File: config.mk
export PLATFORM = asap7
export DESIGN_NAME = fifo_burst_drain
export DESIGN_NICKNAME = d
export VERILOG_FILES = /design/src/rtl/fifo_burst_drain_pkg.sv /design/src/rtl/fifo_burst_drain.sv
export SDC_FILE = /design/constraint.sdc
export NUM_CORES = 1
export LEC_CHECK = 0
export ABC_AREA = 1
export BUFFER_PORTS_ARGS = -buffer_cell BUFx4_ASAP7_75t_R
export CAP_MARGIN = 20
export CORE_MARGIN = 1
export CORE_UTILIZATION = 30
export CORNER = BC
export CTS_CLUSTER_SIZE = 30
export DETAILED_ROUTE_END_ITERATION = 8
export PLACE_DENSITY = 0.54
export SYNTH_ARGS = -nofsm -noshare
export SYNTH_HDL_FRONTEND = slang
export SYNTH_SLANG_ARGS = --single-unit
File: constraint.sdc
# times in ps, capacitances in fF
create_clock -name clk -period 470 [get_ports clk]
set_input_delay 94 -clock clk [delete_from_list [all_inputs] [get_ports clk]]
set_output_delay 94 -clock clk [all_outputs]
set_load 1 [all_outputs]
File: src/rtl/fifo_burst_drain_pkg.sv
// rtl/fifo_burst_drain_pkg.sv - shared fifo type codes and drain FSM state encoding
package fifo_burst_drain_pkg;

    // Upstream FIFO flavours seen by readers in this codebase
    typedef enum logic [1:0] {
        FIFO_TYPE_SYNC  = 2'd0,
        FIFO_TYPE_ASYNC = 2'd1,
        FIFO_TYPE_FWFT  = 2'd2
    } fifo_type_e;

    // Burst drain controller states
    typedef enum logic {
        DRAIN_IDLE  = 1'b0,
        DRAIN_BURST = 1'b1
    } drain_state_e;

endpackage

File: src/rtl/fifo_burst_drain.sv
// rtl/fifo_burst_drain.sv - drains a FWFT FIFO downstream in full or timed-out/flushed partial bursts
module fifo_burst_drain
    import fifo_burst_drain_pkg::*;
#(
    parameter int DATA_WIDTH = 32,
    parameter int ADDR_WIDTH = 5,
    parameter int BURST_LEN  = 8,
    parameter int TIMEOUT    = 64
) (
    input  logic                  clk,
    input  logic                  rst_n,
    input  logic [DATA_WIDTH-1:0] fifo_data_i,
    input  logic                  fifo_empty_i,
    input  logic [ADDR_WIDTH:0]   fifo_counter_i,
    output logic                  fifo_rd_valid_o,
    input  logic                  flush_i,
    output logic [DATA_WIDTH-1:0] m_data_o,
    output logic                  m_valid_o,
    output logic                  m_last_o,
    input  logic                  m_ready_i,
    output logic                  busy_o
);

    localparam int CNT_W  = ADDR_WIDTH + 1;
    localparam int BEAT_W = $clog2(BURST_LEN + 1);
    localparam int TMR_W  = $clog2(TIMEOUT);

    localparam logic [CNT_W-1:0]  BURST_LEN_OCC   = CNT_W'(BURST_LEN);
    localparam logic [CNT_W-1:0]  OCC_ZERO        = '0;
    localparam logic [BEAT_W-1:0] BURST_LEN_BEATS = BEAT_W'(BURST_LEN);
    localparam logic [BEAT_W-1:0] ONE_BEAT        = BEAT_W'(1);
    localparam logic [TMR_W-1:0]  TIMER_MAX       = TMR_W'(TIMEOUT - 1);
    localparam logic [TMR_W-1:0]  TIMER_ONE       = TMR_W'(1);

    drain_state_e          state_q, state_d;
    logic [TMR_W-1:0]      timer_q, timer_d;
    logic [BEAT_W-1:0]     beat_q, beat_d;
    logic                  m_valid_q, m_valid_d;
    logic                  m_last_q, m_last_d;
    logic [DATA_WIDTH-1:0] m_data_q, m_data_d;

    logic in_burst;
    logic pop;
    logic full_ready;
    logic partial_go;
    logic start_burst;
    logic last_pop;

    // Occupancy is only ever loaded below BURST_LEN on the partial path, so the
    // loaded count can never exceed what the FIFO currently holds.
    assign full_ready  = (fifo_counter_i >= BURST_LEN_OCC);
    assign partial_go  = (fifo_counter_i != OCC_ZERO) && ((timer_q == TIMER_MAX) || flush_i);
    assign start_burst = full_ready || partial_go;
    assign last_pop    = pop && (beat_q == ONE_BEAT);

    // State register with asynchronous reset
    always_ff @(posedge clk or negedge rst_n) begin
        if (!rst_n) begin
            state_q <= DRAIN_IDLE;
        end else begin
            state_q <= state_d;
        end
    end

    // Next-state: enter BURST on threshold/timeout/flush, leave on the final pop
    always_comb begin
        state_d = state_q;
        case (state_q)
            DRAIN_IDLE:  if (start_burst) state_d = DRAIN_BURST;
            DRAIN_BURST: if (last_pop)    state_d = DRAIN_IDLE;
            default:                      state_d = DRAIN_IDLE;
        endcase
    end

    // FSM outputs: pop only while bursting, data present and the output slot free
    always_comb begin
        in_burst        = (state_q == DRAIN_BURST);
        pop             = in_burst && !fifo_empty_i && (!m_valid_q || m_ready_i);
        busy_o          = in_burst;
        fifo_rd_valid_o = pop;
    end

    // Next values for the idle timer, beat counter and output slot
    always_comb begin
        timer_d   = timer_q;
        beat_d    = beat_q;
        m_valid_d = m_valid_q;
        m_last_d  = m_last_q;
        m_data_d  = m_data_q;

        if (in_burst || fifo_empty_i || start_burst) begin
            timer_d = '0;
        end else if (timer_q != TIMER_MAX) begin
            timer_d = timer_q + TIMER_ONE;
        end

        if (!in_burst) begin
            if (full_ready) begin
                beat_d = BURST_LEN_BEATS;
            end else if (partial_go) begin
                beat_d = fifo_counter_i[BEAT_W-1:0];
            end
        end else if (pop) begin
            beat_d = beat_q - ONE_BEAT;
        end

        if (pop) begin
            m_data_d  = fifo_data_i;
            m_valid_d = 1'b1;
            m_last_d  = (beat_q == ONE_BEAT);
        end else if (m_ready_i) begin
            m_valid_d = 1'b0;
            m_last_d  = 1'b0;
        end
    end

    // Control registers with asynchronous reset
    always_ff @(posedge clk or negedge rst_n) begin
        if (!rst_n) begin
            timer_q   <= '0;
            beat_q    <= '0;
            m_valid_q <= 1'b0;
            m_last_q  <= 1'b0;
        end else begin
            timer_q   <= timer_d;
            beat_q    <= beat_d;
            m_valid_q <= m_valid_d;
            m_last_q  <= m_last_d;
        end
    end

    // Output data register carries no reset; it is qualified by m_valid_o
    always_ff @(posedge clk) begin
        m_data_q <= m_data_d;
    end

    assign m_data_o  = m_data_q;
    assign m_valid_o = m_valid_q;
    assign m_last_o  = m_last_q;

endmodule

==> impl_results.md, run 1 <==
* Die Wd at 11.9 um
* Worst slack at placement at 164 ps
* Unrepaired setup endpoints after global routing: no
* GR Util All Layers at 5.44%
* Buffers and inverters on the worst path at 3
* GR Layer Usage M3 at 9.12%
* CP most frequent cell: BUFx4
* Busiest grt layer: M2
* Design Area, Final at 39.8 sq um
* Crit-path cells: BUFx4 -> INVx1 -> NAND2x2 -> AND2x4 -> BUFx4
* Area of placed instances at 39.1 sq um
* Post-synth top flop: DFFHQNx1
* Top cells by area, synth: DFFHQNx1 32%, DFFASRHQNx1 17%, AO21x1 11%
* CTS tree: done
* I/O Buffers at 78
* Reg clk slew, reported paths at 29 ps
* WL/cell at 1.56 um
* Worst Skew at 3.63 ps
* Largest family of logic cells by synthesized area: compound AO/OA/AOI/OAI gates
* Worst-skew pair later-pin latency at 40 ps
* Syn Area/Cell at 0.130 sq um
* Clk sink count at 45
* Setup CP Type: in -> out
* N_diodes at 0
* Slew HR at 68.6%
* Max-slew violations at 0
* Vias per cell at 5.41
* Area share of the largest cell type after synthesis at 31.9%
* Power Density at 11500 nW/um^2
* Final WS setup at 162 ps
* XOR/XNOR share of the synthesized area at 1.65%
* Slowest cell on crit path: NAND2x2
* Critical Path AT at 214 ps
* First-pass GRT wire length at 965 um
* Hold Fails Final Rpt at 0
* Post-Syn Area at 29.2 sq um
* Final Cycle Share at 65.6%
* Maxcap violations at 0
* Area share of fa/ha/maj cells after synthesis at 0%
* Die Y at 11.9 um
* Core region area at 95.5 sq um
* DP HPWL at 457 um
* Yosys warnings at 1
* Compound-Gate Fraction of Synth Area at 20.1%
* Vias in the first global route at 2092
* Worst Path Max Fanout at 33
* Setup TNS at 0 ps
* Routed Antenna Nets at 0
* Simple-Gate Fraction of Synth Area at 19.5%
* Max Buffers Root-to-Sink at 2
* GRT M2 Usage at 11.6%
* Synth area leader: DFFHQNx1
* Flops & latches, synth at 45
* Post_cts resized at 0
* Minimum clock period at 308 ps
* Total grt overflow at 0
* CP Launch Type: primary input
* Initial Util at 30.6%
* Worst-Margin Slew at 101 ps
* F_max at 3240 MHz
* Drt drc at 0
* Largest stage delay, worst path at 33 ps
* Hold WC Path Type: reg -> reg
* Die ar. at 141 sq um
* CP top delay family: simple AND/OR/NAND/NOR gates
* Largest net degree at the start of global routing at 35
* Status: finished clean
* Crit path capture type: output port
* Vias at 2082
* Cells after synthesis at 224
* Final design utilization at 41.6%
* Final setup violation count at 0
* Post-CTS setup buffers at 0
* Critical Path RT at 376 ps
* Routability cong. at 0.521
* Asr flop ratio synth at 28.9%
* Final #Nets at 355
* Row cnt at 36
* Synth-to-Final Area Change at 36.1%
* Post-synthesis sequential area ratio at 48.8%
* Count leader, synth: INVx1
* 1st-iter DRT viols at 29
* H-tree Lvls at 2
* GRT M4 Usage at 4.13%
* Total CTS buffers at 5
* DRT Wirelength at 600 um
* Worst VDD drop at 2280 uV
* Boundary pin count at 79
* Cts hold-fix bufs at 0
* First-pass DRT Iterations at 3
* Number of distinct library cells after synthesis at 24
* Top cells by count, synth: 47 x INVx1, 38 x AO21x1, 33 x AND3x1
* Total leakage power at 21.2 nW
* Clk root buf: BUFx2
* Share of cells above drive strength 1 at 32.9%
worst paths after layout:
check | end | slack (ps) | start | cells past startpoint
max in group asynchronous | beat_q[0] | 404 | rst_n | 1
min | timer_q[5] | 42 | timer_q[5] | 1
min in group asynchronous | timer_q[2] | 51 | rst_n | 1
min reg2reg | timer_q[5] | 42 | timer_q[5] | 1
max reg2reg | busy_o | 232 | busy_o | 5
max | fifo_rd_valid_o | 162 | m_ready_i | 5
through the flow:
stage	power (W)	hold slack [ps]	cells
after global routing	0.000476	44.7	385
after floorplan	0.000325	40.6	236
final	0.000458	42.5	385
after detailed placement	0.000395	42.7	377
after global placement	0.000395	41.9	377
after CTS	0.000463	42.7	385
sequential cells by signal, summed over array words and instances, names as in the netlist:
| signal | flops |
|---|---|
| beat_q | 4 |
| busy_o | 1 |
| timer_q | 6 |
| m_data_o | 32 |
| m_valid_o | 1 |
| m_last_o | 1 |
cell families (layout without fill, tap and decap cells):
group	Yosys count	count (layout)
DFF	45	45
other	1	13
buffers and inverters	59	136
AOI/OAI and AO/OA	59	59
and+or+nand+nor	57	57
xor gates and xnor gates	3	3
where the power goes:
part | switching (W) | internal, W | total (W)
logic | 0.0000813 | 0.000107 | 0.000188
registers | 0.0000155 | 0.000185 | 0.000200
clock network | 0.0000467 | 0.0000235 | 0.0000702
metal layers:
layer  up-vias  routed length, um
M1         874                  -
M6           0                  0
M4          38                 81
M3         111                241
M7           -                  0
M5           0                 35
M2        1059                242
area by class of cell:
class                           count  area [sq um]
Fill cell                         531          55.8
Sequential cell                    45          14.3
Multi-Input combinational cell    119          12.0
Timing Repair Buffer               78          7.96
Inverter                           50          2.23
Tap cell                           72          2.10
Tie cell                           13         0.569
Clock buffer                        7         0.554
Clock inverter                      1        0.0729
placed cells by master (no fill, tap or decap):
master        n
INVx1        47
INVx2         3
NAND2x2       3
NAND3x1       1
AND2x4        1
AO21x1       38
AOI22x1       2
DFFHQNx1     32
BUFx4        78
NOR2x2        4
NAND2x1       3
AOI211x1      1
NOR3x1        2
BUFx4f        1
OAI21x1      10
OR4x1         1
BUFx2         6
AOI21x1       6
XNOR2x2       1
XOR2x2        2
AND2x2        1
INVx3         1
AND3x1       33
NOR2x1        8
TIEHIx1      13
OA21x2        2
DFFASRHQNx1  13
(Power assumes the default switching activity.)
==> run 2: changes to the inputs <==
--- a/config.mk
+++ b/config.mk
@@ -5,7 +5,7 @@
 export SDC_FILE = /design/constraint.sdc
 export NUM_CORES = 1
 export LEC_CHECK = 0
-export ABC_AREA = 1
+export ABC_AREA = 0
 export BUFFER_PORTS_ARGS = -buffer_cell BUFx4_ASAP7_75t_R
 export CAP_MARGIN = 20
 export CORE_MARGIN = 1
@@ -13,7 +13,7 @@
 export CORNER = BC
 export CTS_CLUSTER_SIZE = 30
 export DETAILED_ROUTE_END_ITERATION = 8
-export PLACE_DENSITY = 0.54
+export PLACE_DENSITY = 0.57
 export SYNTH_ARGS = -nofsm -noshare
 export SYNTH_HDL_FRONTEND = slang
 export SYNTH_SLANG_ARGS = --single-unit
==> constraint.sdc (replaced) <==
# times in ps, capacitances in fF
create_clock -name clk -period 269 [get_ports clk]
set_input_delay 53.8 -clock clk [delete_from_list [all_inputs] [get_ports clk]]
set_output_delay 53.8 -clock clk [all_outputs]
set_load 1 [all_outputs]
==> run 2 against run 1 <==
Via count grew 3.5%. Power grew 57%. Clock skew grew 0.94 ps. Critical path depth shrank 1. Flip-flop and latch count is the same. Global-route usage grew 0.13 points. Worst setup slack lost 130 ps. Routed wire length grew 2.0%. Critical endpoint unchanged. Largest power group unchanged.
==> impl_results.md, run 2 <==
* Initial Util at 30.8% (+0.25 points)
* WL M2 at 242 um (unchanged)
* Vias at 2154 (+3.5%)
* Total leakage power at 21.9 nW (+3.3%)
* Clk sink count at 45 (unchanged)
* Routability cong. at 0.520 (-0.13%)
* Final setup violation count at 0 (unchanged)
* Hold WC Path Type: in -> async
* Worst slack at placement at 55.8 ps (-108 ps)
* Hold Fails Final Rpt at 0 (unchanged)
* Die Wd at 11.7 um (-1.7%)
* Critical Path RT at 215 ps (-161 ps)
* Slowest cell on crit path: DFFASRHQNx1
* M3 Wirelength at 256 um (+6.2%)
* Share of cells above drive strength 1 at 35.2% (+2.3 points)
* Routed Antenna Nets at 0 (unchanged)
* Setup TNS at 0 ps (unchanged)
* Worst-skew pair later-pin latency at 42 ps (+2 ps)
* Cells after synthesis at 216 (-3.6%)
* Worst Skew at 4.57 ps (+0.938 ps)
* Final Cycle Share at 88.6%
* Max Buffers Root-to-Sink at 2 (unchanged)
* DR WL M4 at 60 um (-26%)
* WL/cell at 1.62 um (+4.2%)
* Unrepaired setup endpoints after global routing: no
* Core region area at 90.8 sq um (-4.9%)
* First-pass GRT wire length at 967 um (+0.21%)
* Post_cts resized at 0 (unchanged)
* Synth-to-Final Area Change at 40.3%
* Drt drc at 0 (unchanged)
* Area share of the largest cell type after synthesis at 33.3% (+1.4 points)
* DP HPWL at 446 um (-2.4%)
* Setup CP Type: reg -> out
* Power Density at 18300 nW/um^2 (+58%)
* Dpl cells at 369 (-2.1%)
* Max FFs per register at 32 (unchanged)
* Yosys warnings at 1 (unchanged)
* Synth area leader: DFFHQNx1
* Reg area at 14.3 sq um (unchanged)
* Post-synth top flop: DFFHQNx1
* Buffers and inverters on the worst path at 2 (-1)
* Cts hold-fix bufs at 0 (unchanged)
* Post-CTS setup buffers at 0 (unchanged)
* Die ar. at 136 sq um (-3.4%)
* Worst VDD drop at 5170 uV (+130%)
* N_diodes at 0 (unchanged)
* GR Util All Layers at 5.57% (+0.13 points)
* Critical Path AT at 185 ps (-30 ps)
* Slew HR at 77.6% (+9.0 points)
* Final non-filler cell total at 377 (-2.1%)
* Count leader, synth: INVx1
* CP top delay family: flip-flops
* Max-slew violations at 0 (unchanged)
* Post-synthesis sequential area ratio at 50.9% (+2.1 points)
* F_max at 4200 MHz
* Top cells by count, synth: 43 x INVx1, 35 x AND3x1, 35 x AO21x1
* Vias per cell at 5.71 (+5.7%)
* Footprint of the multi-input gates at 10.9 sq um (-9.5%)
* Commonest cells after routing, fill and taps aside: 78 x BUFx4, 43 x INVx1, 35 x AO21x1, 35 x AND3x1, 32 x DFFHQNx1
* Reg clk slew, reported paths at 34 ps (+5 ps)
* Total grt overflow at 0 (unchanged)
* Boundary pin count at 79 (unchanged)
* Minimum clock period at 238 ps
* Syn Area/Cell at 0.130 sq um (-0.59%)
* Crit-path cells: NOR2x2 -> NAND2x2 -> INVx3 -> BUFx4
* Worst Path Max Fanout at 19 (-42%)
* Final design utilization at 43.3% (+1.6 points)
* Final WS setup at 30.7 ps (-131 ps)
* Clk root buf: BUFx2
* DRT Wirelength at 612 um (+2.0%)
* CP Launch Type: flop
* Status: finished clean
* Number of distinct library cells after synthesis at 30 (+25%)
* Asr flop ratio synth at 28.9% (unchanged)
* CTS tree: done
* Worst-Margin Slew at 71.7 ps (-28.8 ps)
* Crit path capture type: output port
* Commonest non-fill, non-tap cell in the layout: BUFx4
* Fill count at 473 (-11%)
* Top cells by area, synth: DFFHQNx1 33%, DFFASRHQNx1 18%, AND3x1 11%
* Vias in the first global route at 2110 (+0.86%)
* Largest net degree at the start of global routing at 34 (-2.9%)
* Row cnt at 35 (-2.8%)
* Total CTS buffers at 5 (unchanged)
* Maxcap violations at 0 (unchanged)
* 1st-iter DRT viols at 63 (+120%)
* I/O Buffers at 78 (unchanged)
* Largest stage delay, worst path at 64 ps (+32 ps)
* Die Y at 11.7 um (-1.7%)
* H-tree Lvls at 2 (unchanged)
* Flops & latches, synth at 45 (unchanged)
* Final #Nets at 349 (-1.7%)
* First-pass DRT Iterations at 2 (-1)
* Post-Syn Area at 28.0 sq um (-4.1%)
[run 2: changes by cell type in the layout (fill, tap and decap cells not counted), sizes merged, moves of 5 or more]
cell   change
AOI21      -5
INV        -6
OAI21      -8
OR3        +5
[run 2: layer usage]
metal  up-vias  global-route usage [%]  share of wire [%]
M7           -                       0                  0
M6           0                       0                  0
M5           0                    3.00                8.7
M4          50                    3.04                9.8
M3         129                    9.56                 42
M2        1102                    12.1                 40
M1         873                       -                  -
[run 2: layout make-up]
| cell class | instances | area share (%) |
|---|---|---|
| inverter | 45 | 5.12 |
| clock buffer | 8 | 3.34 |
| tap | 70 | 5.19 |
| tie | 13 | 1.45 |
| timing repair buffer | 81 | 20.9 |
| sequential | 45 | 36.3 |
| multi-input combinational | 115 | 27.7 |
[run 2: path summary, 6_finish.rpt]
| path | from | end | slack (ps) | depth (start not counted) |
|---|---|---|---|---|
| setup / recovery | busy_o | fifo_rd_valid_o | 31 | 4 |
| hold / removal | rst_n | timer_q[2] | 8 | 1 |
| setup reg to reg | busy_o | beat_q[3] | 66 | 5 |
| hold reg to reg | m_data_o[11] | m_data_o[11] | 46 | 2 |
| max in group asynchronous | rst_n | busy_o | 245 | 1 |
| min in group clk | fifo_empty_i | m_valid_o | 21 | 2 |
[run 2: worst reg2reg max path, stage by stage (launching register included)]
cell,delay [ps]
DFFASRHQNx1,64
INVx2,20
OR4x1,36
OA222x2,33
AO32x1,27
AOI211x1,10
[run 2: logic make-up after synthesis]
family                 count (synthesis)  share of synthesized area, %
other                                  1                         0.156
DFF                                   45                          50.9
buffers and inverters                 55                          10.0
and+or+nand+nor                       66                          21.8
AOI/OAI and AO/OA                     49                          17.1
[run 2: power breakdown]
part	switching, W	total, W	internal (W)
clock network	0.0000897	0.000219	0.000129
registers	0.0000185	0.000303	0.000284
logic	0.0000779	0.000196	0.000118
[run 2: metrics by stage]
step / hold slack, ps / total power [W] / cell area (sq um)
finish: 8.40 / 0.000718 / 39.3
global route: 5.78 / 0.000741 / 39.3
CTS: 7.57 / 0.000723 / 39.3
detailed placement: 44.5 / 0.000509 / 38.0
global placement: 44.5 / 0.000510 / 38.0
floorplan: 36.9 / 0.000421 / 28.5
==> run 3: changes to the inputs <==
--- a/config.mk
+++ b/config.mk
@@ -9,11 +9,11 @@
 export BUFFER_PORTS_ARGS = -buffer_cell BUFx4_ASAP7_75t_R
 export CAP_MARGIN = 20
 export CORE_MARGIN = 1
-export CORE_UTILIZATION = 30
+export CORE_UTILIZATION = 40
 export CORNER = BC
 export CTS_CLUSTER_SIZE = 30
 export DETAILED_ROUTE_END_ITERATION = 8
-export PLACE_DENSITY = 0.57
+export PLACE_DENSITY = 0.71
 export SYNTH_ARGS = -nofsm -noshare
 export SYNTH_HDL_FRONTEND = slang
 export SYNTH_SLANG_ARGS = --single-unit
==> run 3 against run 2 <==
Maximum frequency increased by 0.39%. Flip-flop and latch count unchanged. Power decreased by 6.5%. Critical endpoint unchanged. Largest cell class unchanged. Largest power group unchanged.
==> impl_results.md, run 3 (synthesized netlist as in run 2, its figures left out) <==
* Critical Path AT at 184 ps (about the same)
* Total grt overflow at 0 (unchanged)
* Post-CTS setup buffers at 0 (unchanged)
* Hold WS at 7.73 ps (-0.675 ps)
* Hold WC Path Type: in -> async
* Max FFs per register at 32 (unchanged)
* F_max at 4210 MHz (+0.39%)
* WL/cell at 1.59 um (-2.0%)
* Hold Fails Final Rpt at 0 (unchanged)
* Routed Antenna Nets at 0 (unchanged)
* Reg clk slew, reported paths at 32 ps (-2 ps)
* Worst-Margin Slew at 68.8 ps (-2.83 ps)
* Synth-to-Final Area Change at 38.1%
* Vias at 2158 (+0.19%)
* DR WL M4 at 51 um (-15%)
* Total CTS buffers at 5 (unchanged)
* Crit path capture type: output port
* Commonest cells after routing, fill and taps aside: 78 x BUFx4, 43 x INVx1, 35 x AO21x1, 35 x AND3x1, 32 x DFFHQNx1
* Total leakage power at 21.5 nW (-1.7%)
* Reg area at 14.3 sq um (unchanged)
* Minimum clock period at 237 ps (-0.917 ps)
* Footprint of the multi-input gates at 10.9 sq um (unchanged)
* M3 Wirelength at 258 um (+0.78%)
* Slew HR at 78.5% (+0.89 points)
* Post_cts resized at 0 (unchanged)
* Max Buffers Root-to-Sink at 2 (unchanged)
* I/O Buffers at 78 (unchanged)
* Boundary pin count at 79 (unchanged)
* Cts hold-fix bufs at 0 (unchanged)
* CTS tree: done
* Worst Skew at 3.90 ps (-0.673 ps)
* Setup TNS at 0 ps (unchanged)
* Dpl cells at 359 (-2.7%)
* Initial Util at 41.6% (+11 points)
* Core region area at 67.4 sq um (-26%)
* Share of cells above drive strength 1 at 35.2% (unchanged)
* GR Util All Layers at 6.66% (+1.1 points)
* Die ar. at 107 sq um (-21%)
* First-pass GRT wire length at 929 um (-3.9%)
* Commonest non-fill, non-tap cell in the layout: BUFx4
* Drt drc at 0 (unchanged)
* Die Y at 10.4 um (-11%)
* Maxcap violations at 0 (unchanged)
* Final non-filler cell total at 367 (-2.7%)
* Final #Nets at 349 (unchanged)
* Fill count at 366 (-23%)
* H-tree Lvls at 2 (unchanged)
* Routability cong. at 0.517 (-0.67%)
* Max-slew violations at 0 (unchanged)
* Largest net degree at the start of global routing at 34 (unchanged)
* Worst Path Max Fanout at 18 (-1)
* First-pass DRT Iterations at 2 (unchanged)
* Worst VDD drop at 3740 uV (-28%)
* 1st-iter DRT viols at 81 (+29%)
* DP HPWL at 436 um (-2.3%)
* N_diodes at 0 (unchanged)
* Power Density at 17400 nW/um^2 (-4.9%)
* Final setup violation count at 0 (unchanged)
* Clk sink count at 45 (unchanged)
* Vias in the first global route at 2149 (+1.8%)
* Row cnt at 30 (-14%)
* Status: finished clean
* Worst-skew pair later-pin latency at 41 ps (about the same)
* Clk root buf: BUFx2
* WL M2 at 221 um (-8.7%)
* DRT Wirelength at 584 um (-4.6%)
* Final Cycle Share at 88.3% (-0.34 points)
* Die Wd at 10.4 um (-11%)
* Setup CP Type: reg -> out
* CP Launch Type: flop
* Unrepaired setup endpoints after global routing: no
* Critical Path RT at 215 ps (about the same)
* Vias per cell at 5.88 (+2.9%)
[run 3: power by group]
group	leakage, nW	internal (W)	total [W]	switching, W
clock network	0.805	0.0000807	0.000171	0.0000906
logic	14.3	0.000118	0.000198	0.0000791
registers	6.39	0.000284	0.000303	0.0000185
[run 3: critical path: stages (launching register included)]
cell and delay (ps):
DFFASRHQNx1 65, NOR2x2 18, NAND2x2 29, INVx3 9, BUFx4 20
[run 3: area by class of cell]
type                    instances  share of cell area, %
tie cells                      13                   1.47
clock inverters                 2                  0.452
inverters                      45                   5.20
repair buffers                 81                   21.3
flip-flops and latches         45                   36.9
well taps                      60                   4.52
clock buffers                   6                   2.07
multi-input cells             115                   28.2
[run 3: path summary, 6_finish.rpt]
path                         startpoint              end  slack, ps  cells past startpoint
max in group asynchronous         rst_n         m_last_o        246                      1
setup / recovery                 busy_o  fifo_rd_valid_o         32                      4
min in group clk           fifo_empty_i        m_valid_o         22                      2
hold reg to reg            m_data_o[26]     m_data_o[26]         46                      2
setup reg to reg             timer_q[0]        beat_q[3]         69                      5
hold / removal                    rst_n        beat_q[0]          8                      1
[run 3: per-layer routing]
| metal | GRT usage [%] | share of wire [%] |
|---|---|---|
| M5 | 4.22 | 9.1 |
| M4 | 3.20 | 8.7 |
| M3 | 12.4 | 44 |
| M7 | 0 | 0 |
| M2 | 13.1 | 38 |
| M6 | 0 | 0 |
[run 3: stage by stage]
stage	utilization (%)	instance area (sq um)	power, W	setup slack [ps]
after floorplan	-	28.5	0.000421	83.2
after global placement	56.0	37.7	0.000508	58.8
after detailed placement	56.0	37.7	0.000509	56.4
after CTS	57.4	38.7	0.000675	28.5
after global routing	57.4	38.7	0.000691	22.7
final	57.4	38.7	0.000671	31.6
